**src/rtl/uart_tx_sched.sv**
```systemverilog
// uart_tx_sched: round-robin arbiter that shares one uart transmitter among
// N_REQ requesters. The winner's vector is latched onto tx_nums, send_data is
// pulsed for one cycle, and tx_ready is followed through busy and back to idle.
// Completion (done) or timeout (err) is then pulsed back to the winner.
//
// Handshake: a requester raises req and holds it, together with req_new and
// req_nums, until it sees its own done or err pulse. The request is accepted
// (grant rises) only when the scheduler is idle and the uart reports tx_ready=1.
// The vector is captured at acceptance, so later changes to req_nums or req
// while the requester is granted do not affect the transfer in flight.
module uart_tx_sched #(
    parameter int N_REQ    = 2,
    parameter int N_NUMS   = 5,
    parameter int TIMEOUT  = 200000,
    parameter int BUSY_WIN = 4
) (
    input  logic                    clk,
    input  logic                    reset,
    input  logic [N_REQ-1:0]        req,
    input  logic [N_REQ-1:0]        req_new,
    input  logic signed [15:0]      req_nums [N_REQ-1:0][N_NUMS-1:0],
    output logic [N_REQ-1:0]        grant,
    output logic [N_REQ-1:0]        done,
    output logic [N_REQ-1:0]        err,
    output logic signed [15:0]      tx_nums [N_NUMS-1:0],
    output logic                    send_data,
    output logic                    new_vector_incoming,
    input  logic                    tx_ready,
    output logic                    busy,
    output logic [2:0]              dbg_state
);

    localparam int PW = (N_REQ > 1) ? $clog2(N_REQ) : 1;
    localparam int CW = $clog2(TIMEOUT + 1);

    typedef enum logic [2:0] {
        S_IDLE      = 3'd0,
        S_SEND      = 3'd1,
        S_WAIT_BUSY = 3'd2,
        S_WAIT_IDLE = 3'd3,
        S_FINISH    = 3'd4
    } state_t;

    state_t              state_q, state_d;
    logic [PW-1:0]       rr_q, rr_d;
    logic [PW-1:0]       owner_q, owner_d;
    logic [N_REQ-1:0]    grant_q, grant_d;
    logic [N_REQ-1:0]    done_q, done_d;
    logic [N_REQ-1:0]    err_q, err_d;
    logic                send_q, send_d;
    logic                nvi_q, nvi_d;
    logic                busy_q, busy_d;
    logic [CW-1:0]       cnt_q, cnt_d;
    logic signed [15:0]  tx_nums_q [N_NUMS-1:0];
    logic signed [15:0]  tx_nums_d [N_NUMS-1:0];

    logic                pick_hit;
    logic [PW-1:0]       pick_idx;
    logic [N_REQ-1:0]    pick_oh;

    // Winner search: first set request at or after the rr pointer, wrapping.
    // Scanned from the farthest offset down so the nearest one wins.
    always_comb begin
        logic [PW:0] idx;
        pick_hit = 1'b0;
        pick_idx = '0;
        idx      = '0;
        for (int i = N_REQ - 1; i >= 0; i--) begin
            idx = {1'b0, rr_q} + (PW+1)'(i);
            if (idx >= (PW+1)'(N_REQ)) begin
                idx = idx - (PW+1)'(N_REQ);
            end
            if (req[idx[PW-1:0]]) begin
                pick_hit = 1'b1;
                pick_idx = idx[PW-1:0];
            end
        end
        pick_oh = N_REQ'(1) << pick_idx;
    end

    // Next-state and next-output logic of the transfer sequencer.
    always_comb begin
        state_d   = state_q;
        rr_d      = rr_q;
        owner_d   = owner_q;
        grant_d   = grant_q;
        done_d    = '0;
        err_d     = '0;
        send_d    = 1'b0;
        nvi_d     = 1'b0;
        busy_d    = busy_q;
        tx_nums_d = tx_nums_q;
        // Elapsed-cycle counter; saturates instead of wrapping.
        cnt_d     = (cnt_q == CW'(TIMEOUT)) ? cnt_q : cnt_q + CW'(1);

        case (state_q)
            S_IDLE: begin
                if (tx_ready && pick_hit) begin
                    owner_d = pick_idx;
                    grant_d = pick_oh;
                    send_d  = 1'b1;
                    nvi_d   = |(req_new & pick_oh);
                    busy_d  = 1'b1;
                    cnt_d   = '0;
                    state_d = S_SEND;
                    for (int i = 0; i < N_REQ; i++) begin
                        if (PW'(i) == pick_idx) begin
                            tx_nums_d = req_nums[i];
                        end
                    end
                end
            end
            S_SEND: begin
                state_d = S_WAIT_BUSY;
            end
            S_WAIT_BUSY: begin
                if (!tx_ready) begin
                    state_d = S_WAIT_IDLE;
                end else if (cnt_q >= CW'(BUSY_WIN)) begin
                    // uart never showed busy: it finished within a cycle.
                    state_d = S_FINISH;
                    done_d  = grant_q;
                end
            end
            S_WAIT_IDLE: begin
                if (tx_ready) begin
                    state_d = S_FINISH;
                    done_d  = grant_q;
                end else if (cnt_q >= CW'(TIMEOUT)) begin
                    state_d = S_FINISH;
                    err_d   = grant_q;
                end
            end
            S_FINISH: begin
                grant_d = '0;
                busy_d  = 1'b0;
                rr_d    = (owner_q == PW'(N_REQ - 1)) ? '0 : owner_q + PW'(1);
                state_d = S_IDLE;
            end
            default: begin
                state_d = S_IDLE;
            end
        endcase
    end

    // State and registered outputs; reset abandons any transfer silently.
    always_ff @(posedge clk or posedge reset) begin
        if (reset) begin
            state_q   <= S_IDLE;
            rr_q      <= '0;
            owner_q   <= '0;
            grant_q   <= '0;
            done_q    <= '0;
            err_q     <= '0;
            send_q    <= 1'b0;
            nvi_q     <= 1'b0;
            busy_q    <= 1'b0;
            cnt_q     <= '0;
            tx_nums_q <= '{default: '0};
        end else begin
            state_q   <= state_d;
            rr_q      <= rr_d;
            owner_q   <= owner_d;
            grant_q   <= grant_d;
            done_q    <= done_d;
            err_q     <= err_d;
            send_q    <= send_d;
            nvi_q     <= nvi_d;
            busy_q    <= busy_d;
            cnt_q     <= cnt_d;
            tx_nums_q <= tx_nums_d;
        end
    end

    assign grant               = grant_q;
    assign done                = done_q;
    assign err                 = err_q;
    assign send_data           = send_q;
    assign new_vector_incoming = nvi_q;
    assign busy                = busy_q;
    assign tx_nums             = tx_nums_q;
    assign dbg_state           = state_q;

endmodule

```
**config.mk**
```make
export PLATFORM = ihp-sg13g2
export DESIGN_NAME = uart_tx_sched
export DESIGN_NICKNAME = d
export VERILOG_FILES = /design/src/rtl/uart_tx_sched.sv
export SDC_FILE = /design/constraint.sdc
export NUM_CORES = 1
export LEC_CHECK = 0
export CORE_MARGIN = 20
export CORE_UTILIZATION = 30
export CTS_CLUSTER_SIZE = 7
export DETAILED_ROUTE_END_ITERATION = 8
export DONT_BUFFER_PORTS = 1
export HOLD_SLACK_MARGIN = 0.05
export PLACE_DENSITY = 0.56
export SYNTH_ARGS = -nofsm -noshare
export SYNTH_HDL_FRONTEND = slang
export SYNTH_SLANG_ARGS = --single-unit
```
**constraint.sdc**
```tcl
create_clock -name clk -period 6.3 [get_ports clk]
set_clock_uncertainty 0.2 [all_clocks]
set_input_delay 0.315 -clock clk [delete_from_list [all_inputs] [get_ports clk]]
set_output_delay 0.315 -clock clk [all_outputs]
set_load 0.01 [all_outputs]
```
# After elaboration in Yosys (flattened, before gate mapping)
# Cells that the tools add are included.
totals:
  regBits: 112
  inputBits: 167
op_classes:
  addsub: 5
  bitwise: 1
  reduce_logical: 7
  shift: 1
  muxes: 36
  n_lt_le_gt_ge: 6
  n_eq_ne: 8
ops:
  columns: ["cell", "count"]
  rows:
  - ["$mux W80", 1]
  - ["$mux W18", 3]
  - ["$add A18 B1 Y18 const B", 1]
  - ["$eq A18 B18 Y1 const B", 1]
  - ["$ge A18 B18 Y1 const B", 1]
  - ["$ge A18 B3 Y1 const B", 1]
  - ["$mux W1", 16]
  - ["$mux W3", 5]
  - ["$mux W2", 7]
  - ["$pmux W3 S4", 1]
  - ["$pmux W2 S2", 2]
  - ["$eq A3 B2 Y1 const B", 2]
  - ["$ne A3 B3 Y1 const B", 2]
  - ["$lt A1 B2 Y1 const B", 2]
  - ["$reduce_and A2 Y1", 2]
  - ["$eq A3 B1 Y1 const B", 1]
  - ["$eq A3 B3 Y1 const B", 1]
  - ["$logic_not A3 Y1", 1]
  - ["$reduce_and A3 Y1", 1]
  - ["$add A1 B1 Y2 const B", 1]
  - ["$and A2 B2 Y2", 1]
  - ["$ge A1 B2 Y1 const B", 1]
  - ["$ge A2 B2 Y1 const B", 1]
  - ["$ne A2 B2 Y1 const B", 1]
  - ["other kinds (7)", 8]

# Depth between registers and ports, before layout
# Gate-level depths: netlist of the first run.
depth:
  ltp_word: 12
  mapped_depth: 8
  depth_no_buf: 5

# Least setup slack after synthesis of the first run
# OpenSTA, ideal clock, no wires.
synth_path:
  path_kind: "input to register"
  start: "input port tx_ready"
  end: "register nvi_q (netlist: new_vector_incoming)"
  required_ns: 5.984
  setup_slack_ns: 5.031
  n_path_buf: 3
  arrival_ns: 0.953
  cell_stages: 7
  cell_sequence: "inv_1 nor2_1 and3_1 buf_2 buf_8 buf_2 and2_1"
synth_between:
  elab_chain_len: 3
synth_rtl:
  columns: ["element", "line", "source"]
  rows:
  - ["from (decl)", "28", "input logic tx_ready,"]
  - ["$logic_and A1 B1 Y1", "98", "if (tx_ready && pick_hit) begin"]
  - ["$mux W1", "98", null]
  - ["$mux W1", "96", "case (state_q)"]
  - ["named net nvi_d", "51", "logic nvi_q, nvi_d;"]
  - ["to (signal assigned)", "168", "nvi_q <= nvi_d;"]
  - ["to (decl)", "51", null]
# The timed path passes the listed nets, and every way through them passes these cells.
# A chain may end at the register's enable or synchronous reset.

# Worst setup path after layout of the first run
layout_path:
  start: "register rr_q"
  end: "register tx_nums_q, in the netlist tx_nums[3]"
layout_between:
  elab_chain_len: 9
  word_cells_on_any_way: 18
layout_rtl:
  columns: ["element", "line", "source"]
  rows:
  - ["from (decl)", "45", "logic [PW-1:0] rr_q, rr_d;"]
  - ["from (signal assigned)", "162", "rr_q <= rr_d;"]
  - ["$add A1 B1 Y2", "69", "idx = {1'b0, rr_q} + (PW+1)'(i);"]
  - ["$ge A2 B2 Y1 or $sub A1 B1 Y1 (tied branches)", "70, 71", null]
  - ["$mux W1", "70", "if (idx >= (PW+1)'(N_REQ)) begin"]
  - ["$mux W1 (not written as such) (2 in a row)", "73", "if (req[idx[PW-1:0]]) begin"]
  - ["$mux W1 (2 in a row)", "73", null]
  - ["$logic_and A1 B1 Y1", "98", null]
  - ["$reduce_and A2 Y1 (no line)", null, null]
  - ["to (signal assigned)", "171", "tx_nums_q <= tx_nums_d;"]
  - ["to (decl)", "54", "logic signed [15:0] tx_nums_q [N_NUMS-1:0];"]
# Several ways; a longest one is shown, not always the timed one. The select of a mux whose other input is x is not followed.

==> reports/qor.csv, run 1 <==
metric,value,unit
outcome,"complete, but fails checks",
violated checks,fanout limit,
Final nets,967,
sequential share of power,59.3,%
TritonRoute pass-1 iters,4,
Max VDD drop,2.05,mV
Metal2 WL,14200,um
vias in the first global route,4800,
Iteration-0 DRC Markers,208,
drt drc,0,
Post CTS Setup Buffer Count,0,
"count leader, synth",a21oi_1,
Initial Util,30.6,%
die area,48800,um2
slew at the pin closest to its max-slew limit,0.506,ns
DP Wirelength,19500,um
Metal4 routed WL,709,um
"flops & latches, synth",112,
switch share,25.1,%
Die Y,221,um
unrepaired setup endpoints after global routing,no,
well tap count,0,
leakage,1290,nW
total track usage,6.96,%
H-tree Lvls,4,
most frequent cells after synthesis,"a21oi_1 (161), dfrbpq_1 (112), nor2_1 (110)",
DR WL/cell,33.3,um
antenna-violating nets left,0,
Via density,6.19,
Comb pwr share,18.9,%
final instance area,13300,um2
clock insertion delay at the later pin of the skew report,0.30,ns
Synth Flop Type,dfrbpq_1,
syn_nets,758,
post-place instance area,9890,um2
Num CTS Buffers,17,
Cell Int Power,2.00,mW
fin crit share,37.3,%
leading area contributor after synthesis,dfrbpq_1,
max-fanout violation count,1,
"Avg Cell Area, Syn",16.6,um2
RD Place Congestion,0.606,
number of I/O pins,259,
Layout area overhead,35.5,%
"Reg clk slew, reported paths",0.03,ns
routed vias,4940,
CP Data Arrival Time,2.33,ns
worst hold path type,register to register,
antenna fix cells,0,
Rel. slew slack,79.8,%
Std-Cell Rows,47,
largest net degree at the start of global routing,17,
Total Wirelength,26600,um
first-pass GRT wire length,37500,um
final hold vios,0,
synth top area cells,"dfrbpq_1 (56%), a21oi_1 (15%), nor2_1 (8.1%), and2_1 (7.9%), buf_2 (2.1%)",
Root Buffer,buf_8,
Clock power frac,21.8,%
wire length on Metal3,11600,um
port bufs,0,
R2R depth,11,
Synth Warn #,1,
Die X,221,um
Clock Path Buffers,2,
Post-Synthesis Cells,591,
CTS tree,built,
CP Launch Type,register,
total gr overflow,0,
"Seq/Total Area, Yosys",55.9,%
share of cells above drive strength 1,3.01,%
critical path class,register to register,
setup violators final,0,
area share of the leading cell type in the synthesized netlist,55.9,%
crit end category,register,
Final TNS setup,0,ns
CTS resizes,0,
hold depth,1,
Slew Limit Fails,0,
Core ar.,32100,um2
library cells used by synthesis,28,
crit path max fanout,8,
max cap viols,0,
Sw Pwr,0.671,mW
Clock Sinks,112,
Crit path required time,6.28,ns
Power per Cell Area,201,nW/um2
mapped cell area,9820,um2
initial antenna violation count,0,
min Tclk post-route,2.35,ns
Fmax,426,MHz
[power by group through the flow]
stage	logic (mW)	registers (mW)	clock network, mW
after floorplan	0.308	1.51	0
after global placement	0.356	1.60	0
after detailed placement	0.375	1.60	0
after CTS	0.470	1.59	0.595
after global routing	0.569	1.62	0.620
final	0.507	1.59	0.582
[stage by stage]
| stage | hold WS [ns] | instances | total power [mW] | setup slack [ns] | utilization, % |
|---|---|---|---|---|---|
| 2_1_floorplan | 0.0569 | 591 | 1.82 | 3.66 | - |
| 6_report | 0.0837 | 798 | 2.68 | 3.95 | 41.5 |
| 3_5_place_dp | 0.0794 | 618 | 1.98 | 4.26 | 30.8 |
| 4_1_cts | -0.0333 | 764 | 2.66 | 4.02 | 39.7 |
| 5_1_grt | 0.113 | 798 | 2.81 | 3.73 | 41.5 |
| 3_3_place_gp | 0.0723 | 618 | 1.96 | 4.32 | 30.8 |
[flip-flops by register name, indices dropped and copies added (netlist names), 2 cells and up]
name / cells
cnt_q: 18
tx_nums: 80
done: 2
grant: 2
err: 2
dbg_state: 3
[cell type report]
cell class | instances | area (um2)
Inverter | 11 | 59.9
Timing Repair Buffer | 234 | 3180
Sequential cell | 112 | 5490
Multi-Input combinational cell | 424 | 3830
Fill cell | 1866 | 18800
Clock buffer | 17 | 749
[final timing paths]
path,start,to,slack (ns)
max,rr_q$_DFFE_PP0P_,tx_nums[3]$_DFFE_PP0P_,3.95
max reg2reg,rr_q$_DFFE_PP0P_,tx_nums[3]$_DFFE_PP0P_,3.95
min reg2reg,owner_q$_DFFE_PP0P_,rr_q$_DFFE_PP0P_,0.08
max in group asynchronous,reset,send_data$_DFF_PP0_,4.72
min in group asynchronous,reset,tx_nums[71]$_DFFE_PP0P_,0.13
min,owner_q$_DFFE_PP0P_,rr_q$_DFFE_PP0P_,0.08
[critical path: stages, from the launching register on]
cell           delay, ns
dfrbpq_1            0.19
nand2b_1            0.08
and2_1              0.13
buf_1               0.18
buf_1               0.19
buf_1               0.20
buf_1               0.21
buf_1               0.20
and2_1              0.14
a21oi_1             0.04
dlygate4sd3_1       0.39
a21oi_1             0.07
[logic make-up after synthesis]
group                     after synthesis  synth area share, %
AOI/OAI and AO/OA                     171                 15.9
DFF                                   112                 55.9
xor gates and xnor gates               17                 2.51
buffers and inverters                  55                 5.14
and+or+nand+nor                       234                 20.1
muxes                                   2                0.370
[cell usage in the layout, fill, tap and decap left out, types with 3 or more instances in the layout]
cell	Yosys	layout
dlygate4sd3_1	0	163
nor2_1	110	110
xor2_1	3	3
nor3_2	3	3
o21ai_1	5	5
nor4_1	3	3
a22oi_1	3	3
inv_1	11	11
nand3_1	6	6
nand4_1	3	3
nand2_1	12	12
buf_1	12	71
nor3_1	3	3
a21oi_1	161	161
xnor2_1	14	14
buf_16	0	16
dfrbpq_1	112	112
and2_1	85	85
[per-layer routing]
layer   vias up  track usage (%)  part of all wire, %
Metal1     2470                -                    -
Metal2     2326             17.7                   54
Metal3      144             10.8                   44
Metal4        0            0.155                  2.7
Metal5        -                0                    0
[what timing repair did]
item | CTS | global route
endpoints found under the hold margin | 85 | 17
hold buffers | 129 | 34
endpoints found under the setup margin | 0 | 0
(Power assumes the default switching activity.)
==> inputs of run 2 (changes only) <==
--- a/config.mk
+++ b/config.mk
@@ -5,6 +5,7 @@
 export SDC_FILE = /design/constraint.sdc
 export NUM_CORES = 1
 export LEC_CHECK = 0
+export ABC_AREA = 1
 export CORE_MARGIN = 20
 export CORE_UTILIZATION = 30
 export CTS_CLUSTER_SIZE = 7
==> constraint.sdc (replaced) <==
create_clock -name clk -period 2.35 [get_ports clk]
set_clock_uncertainty 0.2 [all_clocks]
set_input_delay 0.1175 -clock clk [delete_from_list [all_inputs] [get_ports clk]]
set_output_delay 0.1175 -clock clk [all_outputs]
set_load 0.01 [all_outputs]
==> reports/qor.csv, run 2 <==
metric,value,unit
die area,46500,um2
setup violators final,0,
Clock power frac,18.3,%
syn_nets,755,
antenna-violating nets left,0,
Synth Flop Type,dfrbpq_1,
"Reg clk slew, reported paths",0.03,ns
well tap count,0,
"most common cell after layout, fill and taps aside",nand2_1,
final hold vios,0,
Total Wirelength,26800,um
TritonRoute pass-1 iters,4,
"Avg Cell Area, Syn",15.7,um2
CTS tree,built,
Largest register FFs,80,
number of I/O pins,259,
worst hold path type,input port to register,
Num CTS Buffers,17,
"flops & latches, synth",112,
Std-Cell Rows,45,
total track usage,7.21,%
Comb pwr share,31.2,%
largest net degree at the start of global routing,17,
critical path depth,14,
Die Y,216,um
register-to-register setup slack,0.16,ns
leakage,1160,nW
max-fanout violation count,1,
critical path class,input port to register,
Reg-to-Reg Start,dbg_state[1]$_DFFE_PP0P_,
"Seq/Total Area, Yosys",59.3,%
slew at the pin closest to its max-slew limit,0.276,ns
Final nets,974,
Max VDD drop,5.71,mV
Metal4 routed WL,1060,um
RR Endpoint,tx_nums[76]$_DFFE_PP0P_,
total power of the final layout,8.48,mW
Initial Util,31.1,%
Core ar.,29800,um2
Crit path required time,2.33,ns
min Tclk post-route,2.19,ns
Iteration-0 DRC Markers,240,
area occupied by multi-input gates,3290,um2
initial antenna violation count,0,
wire length on Metal3,11200,um
crit path max fanout,8,
"count leader, synth",nand2_1,
Post-Synthesis Cells,588,
vias in the first global route,4783,
clock insertion delay at the later pin of the skew report,0.30,ns
Final TNS setup,0,ns
H-tree Lvls,4,
hold depth,5,
Power per Cell Area,645,nW/um2
R2R depth,13,
"commonest cells after routing, fill and taps aside","nand2_1 (203), dlygate4sd3_1 (169), dfrbpq_1 (110), nand3_1 (71), inv_1 (48)",
unrepaired setup endpoints after global routing,no,
Hold Crit Start,req[1],
CP Cell Sequence,dlygate4sd3_1 > o21ai_1 > nand2_1 > nand3_1 > nor2_2 > inv_1 > nor2_1 > buf_8 > buf_4 > buf_2 > buf_2 > nand2_1 > nand3_1 > dlygate4sd3_1,
Clock Sinks,112,
violated checks,fanout limit,
DP Wirelength,19800,um
Layout area overhead,41.9,%
sequential share of power,50.5,%
library cells used by synthesis,20,
FF+latch area,5490,um2
port bufs,0,
Clock Path Buffers,2,
RD Place Congestion,0.604,
critical path's largest stage delay,0.43,ns
Util after Layout,44.1,%
Via density,6.18,
DR WL/cell,33.3,um
Fmax,456,MHz
first-pass GRT wire length,37000,um
antenna fix cells,0,
layout filler cell count,1724,
Root Buffer,buf_8,
fin crit share,93.2,%
family with the most delay on the worst path,buffers and inverters,
outcome,"complete, but fails checks",
mapped cell area,9260,um2
Synth Warn #,1,
Sw Pwr,2.20,mW
slowest CP cell,dlygate4sd3_1,
most frequent cells after synthesis,"nand2_1 (203), dfrbpq_1 (112), nand3_1 (71)",
synth top area cells,"dfrbpq_1 (59%), nand2_1 (16%), nand3_1 (7.0%), inv_1 (2.9%), nor3_1 (2.5%)",
area share of the leading cell type in the synthesized netlist,59.3,%
drt drc,0,
share of cells above drive strength 1,5.84,%
routed vias,4978,
CP Data Arrival Time,2.17,ns
crit end category,register,
Rel. slew slack,89.0,%
leading area contributor after synthesis,dfrbpq_1,
CP Launch Type,input port,
Slew Limit Fails,0,
switch share,25.9,%
max cap viols,0,
Metal2 WL,14500,um
worst path bufs/invs,7,
DR top layer,Metal4,
Die X,216,um
total gr overflow,0,
Cell Int Power,6.28,mW
Hold EP,grant[0]$_DFFE_PP0P_,
-- run 2: logic make-up after synthesis --
group	synth area share [%]
buffers and inverters	5.37
AND/OR/NAND/NOR	30.3
AO/OA/AOI/OAI	5.03
flip-flops	59.3
-- run 2: worst max-delay path by stage --
stage,endpoint,slack [ns],start
3_5_place_dp,tx_nums[63]$_DFFE_PP0P_,0.30,dbg_state[2]$_DFFE_PP0P_
3_3_place_gp,tx_nums[50]$_DFFE_PP0P_,0.40,dbg_state[2]$_DFFE_PP0P_
2_1_floorplan,busy$_DFFE_PP0P_,0.84,reset
5_1_grt,tx_nums[0]$_DFFE_PP0P_,0.01,dbg_state[1]$_DFFE_PP0P_
6_report,tx_nums[76]$_DFFE_PP0P_,0.16,tx_ready
4_1_cts,tx_nums[15]$_DFFE_PP0P_,0.02,dbg_state[2]$_DFFE_PP0P_
-- run 2: through the flow --
step	cells	hold slack (ns)	area, um2	setup slack [ns]
2_1_floorplan	588	0.0169	9260	0.843
3_3_place_gp	618	0.0346	9600	0.398
3_5_place_dp	618	0.0364	9600	0.296
4_1_cts	764	-0.283	12500	0.0158
5_1_grt	805	0.0828	13100	0.0106
6_report	805	0.0575	13100	0.159
-- run 2: timing repair --
action / CTS / global route
endpoints found under the hold margin: 109 / 48
endpoints found under the setup margin: 0 / 49
gates resized for setup: 0 / 10
setup buffers: 0 / 1
hold buffers: 129 / 40
-- run 2: routing by layer --
layer   vias to the layer above  GRT usage (%)
Metal4                        0          0.134
Metal2                     2370           18.6
Metal5                        -              0
Metal1                     2431              -
Metal3                      177           11.0
-- run 2: tightest hold or removal path, delay by kind of cell --
family / cells / cell delay [ns]
compound gates: 2 / 0.11
buf+inv: 1 / 0.09
simple gates: 2 / 0.19
-- run 2: layout make-up --
| type | instances | share of cell area, % |
|---|---|---|
| Timing Repair Buffer | 229 | 25.4 |
| Multi-Input combinational cell | 397 | 25.0 |
| Sequential cell | 112 | 41.8 |
| Inverter | 50 | 2.10 |
| Clock buffer | 17 | 5.70 |
-- run 2: power by group through the flow --
| stage | registers, mW | clock network, mW | logic, mW |
|---|---|---|---|
| final | 4.28 | 1.55 | 2.65 |
| after global routing | 4.37 | 1.66 | 2.90 |
| after CTS | 4.30 | 1.58 | 2.45 |
| after detailed placement | 4.31 | 0 | 1.60 |
| after global placement | 4.32 | 0 | 1.53 |
| after floorplan | 4.09 | 0 | 1.10 |
